This run uses the ASAP7 PDK with modified .lib files. The gates' delay, capacitance and power values were changed, so the results differ from those of the original ASAP7. The other PDK files (.lef, .gds, wire RC) are unchanged.

<file path="src/rtl/multdiv_pkg.sv">
// multdiv_pkg: shared state encoding, default step counts and step-count helper
package multdiv_pkg;
    typedef enum logic [1:0] {IDLE, LOAD, RUN, DONE} state_t;
    localparam int MULT_STEPS_DEF = 16;
    localparam int DIV_STEPS_DEF = 32;
    function automatic int n_steps(input logic op_div, input int mult_steps, input int div_steps);
        return op_div ? div_steps : mult_steps;
    endfunction
endpackage

</file>
<file path="src/rtl/multdiv_sequencer_step_counter.sv">
// step_counter: clearable, enabled up-counter that parks at its terminal value
module step_counter #(
    parameter int CNT_W = 5
) (
    input  logic             clock,
    input  logic             ctrl_reset,
    input  logic             clear,
    input  logic             enable,
    input  logic [CNT_W-1:0] terminal,
    output logic [CNT_W-1:0] count,
    output logic             at_terminal
);
    assign at_terminal = count == terminal;
    // reset and clear zero the count; enable advances it but never past terminal
    always_ff @(posedge clock) begin
        if (ctrl_reset || clear) count <= '0;
        else if (enable && !at_terminal) count <= count + CNT_W'(1);
    end
endmodule

</file>
<file path="src/rtl/multdiv_sequencer.sv">
// multdiv_sequencer: control FSM sequencing load, iteration steps and result handshake
module multdiv_sequencer import multdiv_pkg::*; #(
    parameter int MULT_STEPS = MULT_STEPS_DEF,
    parameter int DIV_STEPS  = DIV_STEPS_DEF,
    parameter int CNT_W      = 5
) (
    input  logic             clock,
    input  logic             ctrl_reset,
    input  logic             ctrl_MULT,
    input  logic             ctrl_DIV,
    input  logic             divisor_zero,
    output logic             load,
    output logic             op_div,
    output logic             step_en,
    output logic [CNT_W-1:0] step_idx,
    output logic             busy,
    output logic             data_resultRDY,
    output logic             data_exception
);
    state_t state, state_nx;
    logic op_div_nx, exc, exc_nx, at_term;
    logic [CNT_W-1:0] count;
    logic req, conflict, dz;
    assign req      = ctrl_MULT | ctrl_DIV;
    assign conflict = ctrl_MULT & ctrl_DIV;
    assign dz       = ctrl_DIV & divisor_zero & ~ctrl_MULT;
    step_counter #(.CNT_W(CNT_W)) u_cnt (
        .clock      (clock),
        .ctrl_reset (ctrl_reset),
        .clear      (state == LOAD),
        .enable     (state == RUN),
        .terminal   (CNT_W'(n_steps(op_div, MULT_STEPS, DIV_STEPS) - 1)),
        .count      (count),
        .at_terminal(at_term)
    );
    // any request restarts from scratch; exception paths skip straight to DONE
    always_comb begin
        state_nx  = state == LOAD ? RUN : state == RUN ? (at_term ? DONE : RUN) : IDLE;
        op_div_nx = op_div;
        exc_nx    = 1'b0;
        if (req) begin
            state_nx  = (conflict || dz) ? DONE : LOAD;
            exc_nx    = conflict | dz;
            op_div_nx = conflict ? op_div : ctrl_DIV;
        end
    end
    // state, operation select and pending-exception flag
    always_ff @(posedge clock) begin
        if (ctrl_reset) begin
            state  <= IDLE;
            op_div <= 1'b0;
            exc    <= 1'b0;
        end else begin
            state  <= state_nx;
            op_div <= op_div_nx;
            exc    <= exc_nx;
        end
    end
    assign load           = state == LOAD;
    assign step_en        = state == RUN;
    assign busy           = load | step_en;
    assign step_idx       = step_en ? count : '0;
    assign data_resultRDY = state == DONE;
    assign data_exception = data_resultRDY & exc;
endmodule

</file>
<file path="config.mk">
export PLATFORM = asap7
export DESIGN_NAME = multdiv_sequencer
export DESIGN_NICKNAME = d
export VERILOG_FILES = /design/src/rtl/multdiv_pkg.sv /design/src/rtl/multdiv_sequencer_step_counter.sv /design/src/rtl/multdiv_sequencer.sv
export SDC_FILE = /design/constraint.sdc
export NUM_CORES = 1
export LEC_CHECK = 0
export ABC_AREA = 1
export BC_NLDM_LIB_FILES = /design/modified/asap7sc7p5t_AO_RVT_FF_nldm_211120.lib /design/modified/asap7sc7p5t_INVBUF_RVT_FF_nldm_220122.lib /design/modified/asap7sc7p5t_OA_RVT_FF_nldm_211120.lib /design/modified/asap7sc7p5t_SIMPLE_RVT_FF_nldm_211120.lib /design/modified/asap7sc7p5t_SEQ_RVT_FF_nldm_220123.lib
export BUFFER_PORTS_ARGS = -buffer_cell BUFx2_ASAP7_75t_R
export CAP_MARGIN = 40
export CORE_MARGIN = 3
export CORE_UTILIZATION = 30
export CORNER = BC
export CTS_CLUSTER_DIAMETER = 20
export CTS_CLUSTER_SIZE = 8
export DETAILED_ROUTE_END_ITERATION = 8
export SLEW_MARGIN = 5
export SYNTH_ARGS = -nofsm -noshare
export SYNTH_HDL_FRONTEND = slang
export SYNTH_HIERARCHICAL = 1
export SYNTH_MINIMUM_KEEP_SIZE = 0
export SYNTH_SLANG_ARGS = --single-unit
</file>
<file path="constraint.sdc">
# times in ps, capacitances in fF
create_clock -name clock -period 165 [get_ports clock]
set_input_delay 8.25 -clock clock [delete_from_list [all_inputs] [get_ports clock]]
set_output_delay 8.25 -clock clock [all_outputs]
set_load 2 [all_outputs]
</file>
<file path="asap7_excerpts/config.mk">
# Some lines of asap7/config.mk
# The design's config.mk overrides what is set with ?=.
export DONT_USE_CELLS          = *x1p*_ASAP7* *xp*_ASAP7*
export DONT_USE_CELLS          += SDF* ICG*
export MIN_ROUTING_LAYER       ?= M2
export MIN_CLK_ROUTING_LAYER   ?= M4
export MAX_ROUTING_LAYER       ?= M7
</file>
<file path="asap7_excerpts/tech.lef">
# Some lines of asap7/lef/asap7_tech_1x_201209.lef
LAYER M2
  TYPE ROUTING ;
  DIRECTION HORIZONTAL ;
  WIDTH 0.018 ;
  PITCH 0.045 0.036 ;
END M2
LAYER M3
  TYPE ROUTING ;
  DIRECTION VERTICAL ;
  PITCH 0.036 ;
  WIDTH 0.018 ;
END M3
LAYER M4
  TYPE ROUTING ;
  DIRECTION HORIZONTAL ;
  PITCH 0.048 ;
  WIDTH 0.024 ;
END M4
LAYER M5
  TYPE ROUTING ;
  DIRECTION VERTICAL ;
  PITCH 0.048 ;
  WIDTH 0.024 ;
END M5
LAYER M6
  TYPE ROUTING ;
  DIRECTION HORIZONTAL ;
  PITCH 0.064 ;
  WIDTH 0.032 ;
END M6
LAYER M7
  TYPE ROUTING ;
  DIRECTION VERTICAL ;
  PITCH 0.064 ;
  WIDTH 0.032 ;
  TYPE ROUTING ;
  DIRECTION VERTICAL ;
END M7
# Some lines of asap7/lef/asap7sc7p5t_28_R_1x_220121a.lef
SITE asap7sc7p5t
  CLASS CORE ;
  SIZE 0.054 BY 0.270 ;
END asap7sc7p5t
</file>
<file path="asap7_excerpts/setRC.tcl">
# Some lines of asap7/setRC.tcl
# Resistance in kohm and capacitance in fF, per um of wire. Final timing uses extracted values instead.
set_layer_rc -layer M2 -resistance 4.62311E-02 -capacitance 1.84542E-01
set_layer_rc -layer M3 -resistance 3.63251E-02 -capacitance 1.53955E-01
set_layer_rc -layer M4 -resistance 2.03083E-02 -capacitance 1.89434E-01
set_layer_rc -layer M5 -resistance 1.93005E-02 -capacitance 1.71593E-01
set_layer_rc -layer M6 -resistance 1.18619E-02 -capacitance 1.76146E-01
set_layer_rc -layer M7 -resistance 1.25311E-02 -capacitance 1.47030E-01
set_wire_rc -signal -resistance 3.23151E-02 -capacitance 1.73323E-01
set_wire_rc -clock -resistance 5.13971E-02 -capacitance 1.44549E-01
</file>
<file path="asap7_excerpts/modified/cells.lib">
/* modified .lib: these are not the original PDK's values */
/* Excerpt of the modified library that the flow read. Cells: for some kinds of gate, the type with
   the most instances after synthesis. Some cells of the worst setup path after layout are included.
   Some of that path's arcs have their delay table, with only the index points near the path's slews
   and loads. Further tables are examples, with their first few index points only. Units and nominal
   conditions, the same in each file, are given once. Other cells, attributes and tables are
   omitted. */
/* /design/modified/asap7sc7p5t_INVBUF_RVT_FF_nldm_220122.lib (modified) */
library (asap7sc7p5t_INVBUF_RVT_FF_nldm_211120) {
  delay_model : table_lookup;
  capacitive_load_unit (1,ff);
  leakage_power_unit : "1pW";
  time_unit : "1ps";
  voltage_unit : "1V";
  nom_voltage : 0.77;
  lu_table_template (delay_template_7x7_x1) {
    variable_1 : input_net_transition;
    variable_2 : total_output_net_capacitance;
  }
  cell (BUFx2_ASAP7_75t_R) {
    area : 0.0729;
    pin (Y) {
      direction : output;
      function : "A";
      timing () {
        related_pin : "A";
        timing_sense : positive_unate;
        timing_type : combinational;
        cell_fall (delay_template_7x7_x1) {
          index_1 ("5, 10");
          index_2 ("1.44, 2.88");
          values ( \
            "11.9216, 13.8889", \
            "13.3794, 15.3481" \
          );
        }
      }
    }
    pin (A) {
      direction : input;
      capacitance : 0.571272;
      rise_capacitance : 0.571272;
      fall_capacitance : 0.570939;
    }
  }
  cell (BUFx6f_ASAP7_75t_R) {
    area : 0.1458;
    leakage_power () {
      value : 146.121;
    }
    pin (Y) {
      direction : output;
      function : "A";
    }
    pin (A) {
      direction : input;
      capacitance : 1.31983;
      rise_capacitance : 1.31983;
      fall_capacitance : 1.31632;
    }
  }
  cell (INVx1_ASAP7_75t_R) {
    area : 0.04374;
    leakage_power () {
      value : 18.5912;
    }
    pin (Y) {
      direction : output;
      function : "!A";
      timing () {
        related_pin : "A";
        timing_sense : negative_unate;
        timing_type : combinational;
        cell_fall (delay_template_7x7_x1) {
          index_1 ("20, 40");
          index_2 ("2.88, 5.76, 11.52, 23.04");
          values ( \
            "11.6307, 17.2119, 27.8927, 49.439", \
            "15.1424, 22.0724, 33.1346, 54.6522" \
          );
        }
      }
    }
    pin (A) {
      direction : input;
      capacitance : 0.499113;
      rise_capacitance : 0.499085;
      fall_capacitance : 0.499113;
    }
  }
}
/* /design/modified/asap7sc7p5t_OA_RVT_FF_nldm_211120.lib (modified) */
library (asap7sc7p5t_OA_RVT_FF_nldm_211120) {
  lu_table_template (delay_template_7x7_x1) {
    variable_1 : input_net_transition;
    variable_2 : total_output_net_capacitance;
  }
  cell (OAI21x1_ASAP7_75t_R) {
    area : 0.11664;
    leakage_power () {
      value : 86.0801;
    }
    pin (Y) {
      direction : output;
      function : "(!A1 * !A2) + (!B)";
      timing () {
        related_pin : "A1";
        timing_sense : negative_unate;
        timing_type : combinational;
        cell_rise (delay_template_7x7_x1) {
          index_1 ("5, 10, 20");
          index_2 ("0.72, 1.44");
          values ( \
            "7.6241, 9.54004", \
            "9.12952, 11.0154", \
            "11.6419, 13.9745" \
          );
        }
      }
    }
    pin (A1) {
      direction : input;
      capacitance : 0.966584;
      rise_capacitance : 0.966584;
      fall_capacitance : 0.955438;
    }
    pin (A2) {
      direction : input;
      capacitance : 0.841558;
      rise_capacitance : 0.840536;
      fall_capacitance : 0.841558;
    }
    pin (B) {
      direction : input;
      capacitance : 1.07553;
      rise_capacitance : 1.07505;
      fall_capacitance : 1.07553;
    }
  }
}
/* /design/modified/asap7sc7p5t_SIMPLE_RVT_FF_nldm_211120.lib (modified) */
library (asap7sc7p5t_SIMPLE_RVT_FF_nldm_250407) {
  lu_table_template (delay_template_7x7) {
    variable_1 : input_net_transition;
    variable_2 : total_output_net_capacitance;
  }
  power_lut_template (power_template_7x7) {
    variable_1 : input_transition_time;
    variable_2 : total_output_net_capacitance;
  }
  cell (AND2x2_ASAP7_75t_R) {
    area : 0.08748;
    pin (Y) {
      direction : output;
      function : "(A * B)";
      timing () {
        related_pin : "A";
        timing_sense : positive_unate;
        timing_type : combinational;
        cell_fall (delay_template_7x7) {
          index_1 ("20, 40");
          index_2 ("1.44, 2.88, 5.76");
          values ( \
            "13.871, 15.4512, 18.1419", \
            "17.5571, 19.207, 21.9563" \
          );
        }
      }
    }
    pin (A) {
      direction : input;
      capacitance : 0.412835;
      rise_capacitance : 0.412835;
      fall_capacitance : 0.404592;
    }
    pin (B) {
      direction : input;
      capacitance : 0.421218;
      rise_capacitance : 0.420581;
      fall_capacitance : 0.421218;
    }
  }
  cell (AND3x1_ASAP7_75t_R) {
    area : 0.08748;
    cell_leakage_power : 36.7549;
    leakage_power () {
      value : 36.7549;
    }
    pin (Y) {
      direction : output;
      function : "(A * B * C)";
    }
    pin (A) {
      direction : input;
      capacitance : 0.476925;
      rise_capacitance : 0.476268;
      fall_capacitance : 0.476925;
    }
    pin (B) {
      direction : input;
      capacitance : 0.447086;
      rise_capacitance : 0.447086;
      fall_capacitance : 0.438931;
    }
    pin (C) {
      direction : input;
      capacitance : 0.471154;
      rise_capacitance : 0.471154;
      fall_capacitance : 0.462439;
    }
  }
  cell (NAND2x1_ASAP7_75t_R) {
    area : 0.08748;
    cell_leakage_power : 37.2416;
    leakage_power () {
      value : 37.2416;
    }
    pin (Y) {
      direction : output;
      function : "(!A) + (!B)";
      timing () {
        related_pin : "A";
        timing_sense : negative_unate;
        timing_type : combinational;
        cell_rise (delay_template_7x7) {
          index_1 ("5, 10");
          index_2 ("0.72, 1.44, 2.88");
          values ( \
            "5.9713, 7.51304, 10.51", \
            "7.23336, 8.78431, 11.8016" \
          );
        }
      }
      internal_power () {
        related_pin : "B";
        rise_power (power_template_7x7) {
          index_1 ("5, 10, 20");
          index_2 ("0.72, 1.44, 2.88");
          values ( \
            "0.222733, 0.243519, 0.262538", \
            "0.203146, 0.22118, 0.242156", \
            "0.196221, 0.20701, 0.221484" \
          );
        }
      }
    }
    pin (A) {
      direction : input;
      capacitance : 0.787655;
      rise_capacitance : 0.787655;
      fall_capacitance : 0.763076;
    }
    pin (B) {
      direction : input;
      capacitance : 0.788801;
      rise_capacitance : 0.787626;
      fall_capacitance : 0.788801;
    }
  }
  cell (NOR2x1_ASAP7_75t_R) {
    area : 0.08748;
    cell_leakage_power : 20.6428;
    leakage_power () {
      value : 20.6428;
    }
    pin (Y) {
      direction : output;
      function : "(!A * !B)";
      timing () {
        related_pin : "A";
        timing_sense : negative_unate;
        timing_type : combinational;
        cell_rise (delay_template_7x7) {
          index_1 ("5, 10, 20");
          index_2 ("0.72, 1.44, 2.88");
          values ( \
            "4.87375, 6.23068, 8.88466", \
            "5.74918, 7.14942, 9.81667", \
            "6.87701, 8.54648, 11.5102" \
          );
        }
      }
      internal_power () {
        related_pin : "B";
        rise_power (power_template_7x7) {
          index_1 ("5, 10, 20");
          index_2 ("0.72, 1.44, 2.88");
          values ( \
            "0.454566, 0.465071, 0.47352", \
            "0.442886, 0.451598, 0.463079", \
            "0.440822, 0.445243, 0.452565" \
          );
        }
      }
    }
    pin (A) {
      direction : input;
      capacitance : 1.11123;
      rise_capacitance : 1.07381;
      fall_capacitance : 1.11123;
    }
    pin (B) {
      direction : input;
      capacitance : 1.12627;
      rise_capacitance : 1.12627;
      fall_capacitance : 1.12427;
    }
  }
  cell (TIEHIx1_ASAP7_75t_R) {
    area : 0.04374;
    cell_leakage_power : 0.700525;
    leakage_power () {
      value : 0.700525;
    }
    pin (H) {
      direction : output;
      function : "1";
    }
  }
  cell (XOR2x1_ASAP7_75t_R) {
    area : 0.17496;
    cell_leakage_power : 87.901;
    leakage_power () {
      value : 87.901;
    }
    pin (Y) {
      direction : output;
      function : "(A * !B) + (!A * B)";
      timing () {
        related_pin : "A";
        timing_sense : non_unate;
        timing_type : combinational;
        cell_rise (delay_template_7x7) {
          index_1 ("5, 10");
          index_2 ("0.72, 1.44");
          values ( \
            "6.6391, 8.25044", \
            "7.56385, 9.18254" \
          );
        }
      }
    }
    pin (A) {
      direction : input;
      capacitance : 1.22432;
      rise_capacitance : 1.22432;
      fall_capacitance : 1.21514;
    }
    pin (B) {
      direction : input;
      capacitance : 1.22178;
      rise_capacitance : 1.22178;
      fall_capacitance : 1.17757;
    }
  }
}
/* /design/modified/asap7sc7p5t_SEQ_RVT_FF_nldm_220123.lib (modified) */
library (asap7sc7p5t_SEQ_RVT_FF_nldm_220123) {
  lu_table_template (delay_template_7x7) {
    variable_1 : input_net_transition;
    variable_2 : total_output_net_capacitance;
  }
  power_lut_template (passive_power_template_7x1) {
    variable_1 : input_transition_time;
  }
  cell (DFFHQNx1_ASAP7_75t_R) {
    area : 0.2916;
    leakage_power () {
      value : 73.842;
    }
    pin (QN) {
      direction : output;
      function : "IQN";
      timing () {
        related_pin : "CLK";
        timing_sense : non_unate;
        timing_type : rising_edge;
        cell_rise (delay_template_7x7) {
          index_1 ("10, 20");
          index_2 ("2.88, 5.76");
          values ( \
            "44.5129, 53.7414", \
            "47.1374, 56.3467" \
          );
        }
      }
    }
    pin (CLK) {
      direction : input;
      capacitance : 0.396728;
      rise_capacitance : 0.393261;
      fall_capacitance : 0.396728;
      internal_power () {
        when : "(!D * !QN)";
        fall_power (passive_power_template_7x1) {
          index_1 ("5, 10");
          values ( \
            "0.547454, 0.543034" \
          );
        }
      }
    }
    pin (D) {
      direction : input;
      capacitance : 0.472226;
      rise_capacitance : 0.472226;
      fall_capacitance : 0.470635;
    }
    ff (IQN,IQNN) {
      clocked_on : "CLK";
      next_state : "!D";
    }
  }
}
</file>
# results with the modified .lib
After elaboration in Yosys (flattened, before gate mapping)
Index checks and enable logic that the tools add are counted.
{"block": "totals", "regBits": 9, "latch_bits": 0, "ram_bits": 0, "romBits": 0, "input_bits": 5, "out_inout_bits": 11, "elab_cells": 33, "n_memories": 0}
{"block": "op_classes", "add_sub_neg": 2, "n_mul": 0, "n_div": 0, "n_lt_le_gt_ge": 0, "eq_ne": 4, "n_shift": 0, "n_mux": 7, "n_bitwise": 10, "n_reduce_logical": 6}
{"op": "2-to-1 mux 5 bit", "count": 2}
{"op": "2-to-1 mux 2 bit", "count": 4}
{"op": "adder 5 x 1 -> 5 bit (second input constant)", "count": 1}
{"op": "== test 5 bit", "count": 1}
{"op": "subtractor 5 x 1 -> 5 bit (second input constant)", "count": 1}
{"op": "AND 1 bit", "count": 4}
{"op": "== test 2 bit (second input constant)", "count": 2}
{"op": "NOT 1 bit", "count": 3}
{"op": "bitwise OR 1 bit", "count": 3}
{"op": "== test 2 x 1 -> 1 bit (second input constant)", "count": 1}
{"op": "logical OR 1 bit", "count": 2}
{"op": "AND reduction 2 bit", "count": 1}
{"op": "OR reduction 2 bit", "count": 1}
{"op": "logical AND 1 bit", "count": 1}
{"op": "zero test 1 bit", "count": 1}
{"op": "2-to-1 mux 1 bit", "count": 1}

Depth between registers and ports, before layout
{"block": "depth", "ltp_word": 7, "mapped_depth": 8, "depth_no_buf": 8}

Cells and area by module
Netlist, hierarchy kept.
{"module": "step_counter", "n_inst": 1, "cells_each": 52, "area_per_inst_um2": 6.605, "seq_area_each_um2": 1.458}
{"module": "multdiv_sequencer", "n_inst": 1, "cells_each": 37, "area_per_inst_um2": 4.199, "seq_area_each_um2": 1.166}

Least setup slack after synthesis
OpenSTA, ideal clock, no wires.
{"block": "synth_path", "path_type": "register to register", "startpoint": "register op_div", "endpoint": "register u_cnt.count[3]", "setup_time_ps": 14.8, "arrival_time_ps": 116.3, "path_slack_ps": 33.9, "stages_incl_launch_ff": 9, "n_path_buf": 0, "cell_sequence": "DFFHQNx1 > INVx1 > XNOR2x2 > NOR2x1 > NAND3x2 > AND2x2 > NOR2x1 > NAND2x1 > INVx2"}
{"block": "synth_between", "elab_chain_len": 5}
{"element": "start: declaration", "line": "multdiv_sequencer.sv:13", "rtl": "output logic op_div,"}
{"element": "start signal: assignment", "line": "multdiv_sequencer.sv:55", "rtl": "op_div <= op_div_nx;"}
{"element": "2-to-1 mux 5 bit", "line": "multdiv_pkg.sv:7", "rtl": "return op_div ? div_steps : mult_steps;"}
{"element": "subtractor 5 x 1 -> 5 bit", "line": "multdiv_sequencer.sv:32", "rtl": ".terminal (CNT_W'(n_steps(op_div, MULT_STEPS, DIV_STEPS) - 1)),"}
{"element": "== test 5 bit", "line": "multdiv_sequencer_step_counter.sv:13", "rtl": "assign at_terminal = count == terminal;"}
{"element": "zero test 1 bit", "line": "multdiv_sequencer_step_counter.sv:17", "rtl": "else if (enable && !at_terminal) count <= count + CNT_W'(1);"}
{"element": "logical AND 1 bit", "line": "multdiv_sequencer_step_counter.sv:17"}
{"element": "end signal: assignment", "line": "multdiv_sequencer_step_counter.sv:17"}
{"element": "end: declaration", "line": "multdiv_sequencer_step_counter.sv:10", "rtl": "output logic [CNT_W-1:0] count,"}
Every way passes these cells.
A chain may end at the register's enable or synchronous reset.

Worst setup path after layout
{"block": "layout_path", "startpoint": "register state[1]", "endpoint": "output step_en"}
{"block": "layout_between", "elab_chain_len": 1}
{"element": "start: declaration", "line": "multdiv_sequencer.sv:20", "rtl": "state_t state, state_nx;"}
{"element": "start signal: assignment", "line": "multdiv_sequencer.sv:54", "rtl": "state <= state_nx;"}
{"element": "== test 2 bit", "line": "multdiv_sequencer.sv:60", "rtl": "assign step_en = state == RUN;"}
{"element": "end: declaration", "line": "multdiv_sequencer.sv:14", "rtl": "output logic step_en,"}
Every way passes these cells.

The excerpt's cells in the synthesized netlist
{"lib_cell": "NOR2x1", "count": 16, "total_area_um2": 1.400}
{"lib_cell": "INVx1", "count": 14, "total_area_um2": 0.612}
{"lib_cell": "DFFHQNx1", "count": 9, "total_area_um2": 2.624}
{"lib_cell": "NAND2x1", "count": 8, "total_area_um2": 0.700}
{"lib_cell": "AND3x1", "count": 6, "total_area_um2": 0.525}
{"lib_cell": "AND2x2", "count": 4, "total_area_um2": 0.350}
{"lib_cell": "XOR2x1", "count": 3, "total_area_um2": 0.525}
{"lib_cell": "OAI21x1", "count": 3, "total_area_um2": 0.350}
{"lib_cell": "BUFx6f", "count": 1, "total_area_um2": 0.146}
{"lib_cell": "TIEHIx1", "count": 1, "total_area_um2": 0.044}
{"lib_cell": "other types (10)", "count": 24, "total_area_um2": 3.528}
{"lib_cell": "total", "count": 89, "total_area_um2": 10.804}

Worst setup path after layout, arc by arc
With extracted wires. A load is pins plus wire; the timer also models wire resistance, so a delay can differ from the table's value at that load.
{"block": "layout_launch", "path_type": "register to output", "launch_clk_at_ps": 24.5}
{"lib_cell": "DFFHQNx1", "pins": "CLK -> QN", "edges": "rise -> rise", "wire_delay_in_ps": 0.0, "input_slew_ps": 10.4, "fanout": 3, "load_fF": 2.96, "cell_delay_ps": 44.8, "t_out_ps": 69.2}
{"lib_cell": "INVx1", "pins": "A -> Y", "edges": "rise -> fall", "wire_delay_in_ps": 0.2, "input_slew_ps": 26.9, "fanout": 8, "load_fF": 5.83, "cell_delay_ps": 18.8, "t_out_ps": 88.2}
{"lib_cell": "AND2x2", "pins": "A -> Y", "edges": "fall -> fall", "wire_delay_in_ps": 0.6, "input_slew_ps": 27.8, "fanout": 5, "load_fF": 3.89, "cell_delay_ps": 17.7, "t_out_ps": 106.4}
{"lib_cell": "BUFx2", "pins": "A -> Y", "edges": "fall -> fall", "wire_delay_in_ps": 0.1, "input_slew_ps": 10.0, "fanout": 1, "load_fF": 2.25, "cell_delay_ps": 14.3, "t_out_ps": 120.8}
{"block": "layout_capture", "arrival_time_ps": 121.2, "t_required_ps": 156.8, "path_slack_ps": 35.6}

# results with the modified .lib
==> results.md <==
* Outcome: complete, no violations
* Syn_area_per_cell at around 0.12 sq um
* DRC Markers at 0
* Setup WS pre-CTS at between 30 and 40 ps
* Gpl congestion at approximately 0.5
* Top-area cell type share of the netlist area at approximately 24%
* Fin. max-slew vios at 0
* Final hold vios at 0
* Critical-path maximum fanout at 8
* # Post-CTS Setup Buffers at 0
* Yosys top cell by area: DFFHQNx1
* CTS Sinks at 9
* Crit path time final at around 130 ps
* 1st-pass router iterations at 2
* H-tree lvl count at 1
* Max Buffers Root-to-Sink at 2
* Num ports at 16
* Multi-input gate area at 7.12 sq um
* Mapped cell area at about 11 sq um
* Final worst-path cycle share at between 70% and 80%
* Yosys warnings at 33
* Vias per cell at between 4 and 5
* Min-delay worst type: in -> reg
* Largest net degree at the start of global routing at 9
* CORE AREA at between 30 and 40 sq um
* Synth unique cells at 20
* Later-pin clock latency in the skew report at 25 ps
* Cts bufs inserted at 3
* Synth Instances at 89
* Fmax at about 7.7 GHz
* Slew @ Worst Pin at about 44 ps
* Area contributors post-synth: DFFHQNx1 24%, NOR2x1 13%, NAND3x1 7.4%
* Reg2reg path depth at 7
* Initial drt markers at 1
* Simple-gate share of the synthesized area at between 50% and 60%
* Setup_tns at 0 ps
* Most frequent cells in the layout: 22 x BUFx2, 16 x NOR2x1, 15 x INVx1
* First-pass GRT wire length at between 300 and 400 microns
* Slew margin rel. at 86.3%
* Fillers at 176
* Pwr Density at around 13000 mW/mm^2
* Compound-cell area share of the yosys netlist at under 10%
* Crit path DAT at roughly 120 ps
* Max rail drop VDD at about 2600 uV
* CTS tree: built
* Sequential cell area fraction in the yosys report at 24.3%
* Max_cap viols at 0
* Clk_skew at 1.07 ps
* Row cnt at 21
* Post-Route WL at around 190 microns
* Critical Path End Type: output port
* DIE WIDTH at 12.0 microns
* CTS resizes at 0
* WP data required at 157 ps
* Setup CP Type: reg -> out
* Vias at between 700 and 800
* Overall routing resource usage at between 1.5 and 2%
* Lkg Pwr at ~4.3 nW
* Net count, final at approximately 120
* Xor and xnor area share after synthesis at about an eighth
* Post-synthesis adder-cell area fraction at 0%
* RSZ-0062 raised after global routing: no
* Antenna Diode Count at 0
* Largest family of logic cells by synthesized area: simple AND/OR/NAND/NOR gates
* Die area at around 140 sq um
* Detail Route Antenna Nets at 0
* Setup crit start kind: flip-flop
* Synth Register Bits at 9
* Layout cell share with drive strength beyond 1 at about 36%
* Most common cell after layout, fill and taps aside: BUFx2
* Root Buffer: BUFx2
* Synth-to-Final Area Change at 27.7%
* WL per Instance at roughly 1.2 microns
* Starting Density at between 30% and 40%
* Min-Delay Path Depth at 4
* Register Area at between 2 and 3 sq um
* Vias in the first global route at between 700 and 800
* Die Height at ~12 microns
* Hpwl dp at 172 microns
* Final worst slack at about 36 ps
* Reg clk slew, reported paths at 11 ps
* Cts hold-fix bufs at 4
* Total design power at 0.176 mW
* Gr ovfl total at 0
* Final setup violation count at 0
* Port Buf Inserts at 15
## cell type report
type | instances | area share [%]
tap | 42 | 8.88
timing repair buffer | 20 | 10.7
multi-input combinational | 60 | 51.6
sequential | 9 | 19.0
clock buffer | 3 | 1.59
clock inverter | 1 | 0.317
inverter | 18 | 6.34
tie | 5 | 1.59
## registers in the layout (all words and copies together) (netlist names)
register,cells
u_cnt/count,5
exc,1
op_div,1
state,2
## cell usage after synthesis
cell type   n
BUFx6f      1
NOR3x1      4
DFFHQNx1    9
INVx4       1
XNOR2x2     2
INVx2       3
XOR2x2      3
AND2x4      1
NAND3x2     1
INVx1      14
NOR2x1     16
NAND2x2     2
AND2x2      4
TIEHIx1     1
NAND2x1     8
OAI21x1     3
NAND3x1     5
XOR2x1      3
NOR2x2      2
AND3x1      6
## critical path, stage by stage (launching register included)
cell and delay [ps]:
DFFHQNx1 45, INVx1 19, AND2x2 18, BUFx2 14
## metrics by stage
stage | std cells | hold WS [ps] | area [sq um] | utilization [%]
finish | 158 | 3.12 | 13.8 | 41.0
global route | 158 | 3.28 | 13.8 | 41.0
CTS | 158 | 2.89 | 13.8 | 41.0
detailed placement | 150 | 22.3 | 13.2 | 39.3
global placement | 150 | 21.9 | 13.2 | 39.3
floorplan | 93 | 10.0 | 11.0 | -
## path summary, 6_finish.rpt
kind / start / to / slack [ps]
worst max-delay path: state[1] / step_en / 36
worst min register to register: u_cnt/count[3] / u_cnt/count[3] / 43
worst max register to register: state[1] / u_cnt/count[3] / 36
worst min-delay path: ctrl_reset / state[0] / 3
## cell families after synthesis
| logic type | Yosys count |
|---|---|
| and+or+nand+nor | 49 |
| buffers and inverters | 19 |
| DFF | 9 |
| xor gates and xnor gates | 8 |
| AOI/OAI and AO/OA | 3 |
| other | 1 |
## power breakdown
part / switching, mW / internal [mW] / total (mW)
Combinational: 0.0285 / 0.0251 / 0.0536
Sequential: 0.00292 / 0.0642 / 0.0671
Clock: 0.0261 / 0.0288 / 0.0549
## routing by layer
layer  routed length (microns)  up-vias  global-route usage, %
M3                          95       25                   3.61
M2                          56      364                   2.39
M5                           8        0                  0.741
M4                          32       12                   1.83
M6                           0        0                      0
M7                           0        -                      0
M1                           -      308                      -
Power figures use the tool's default switching activity.
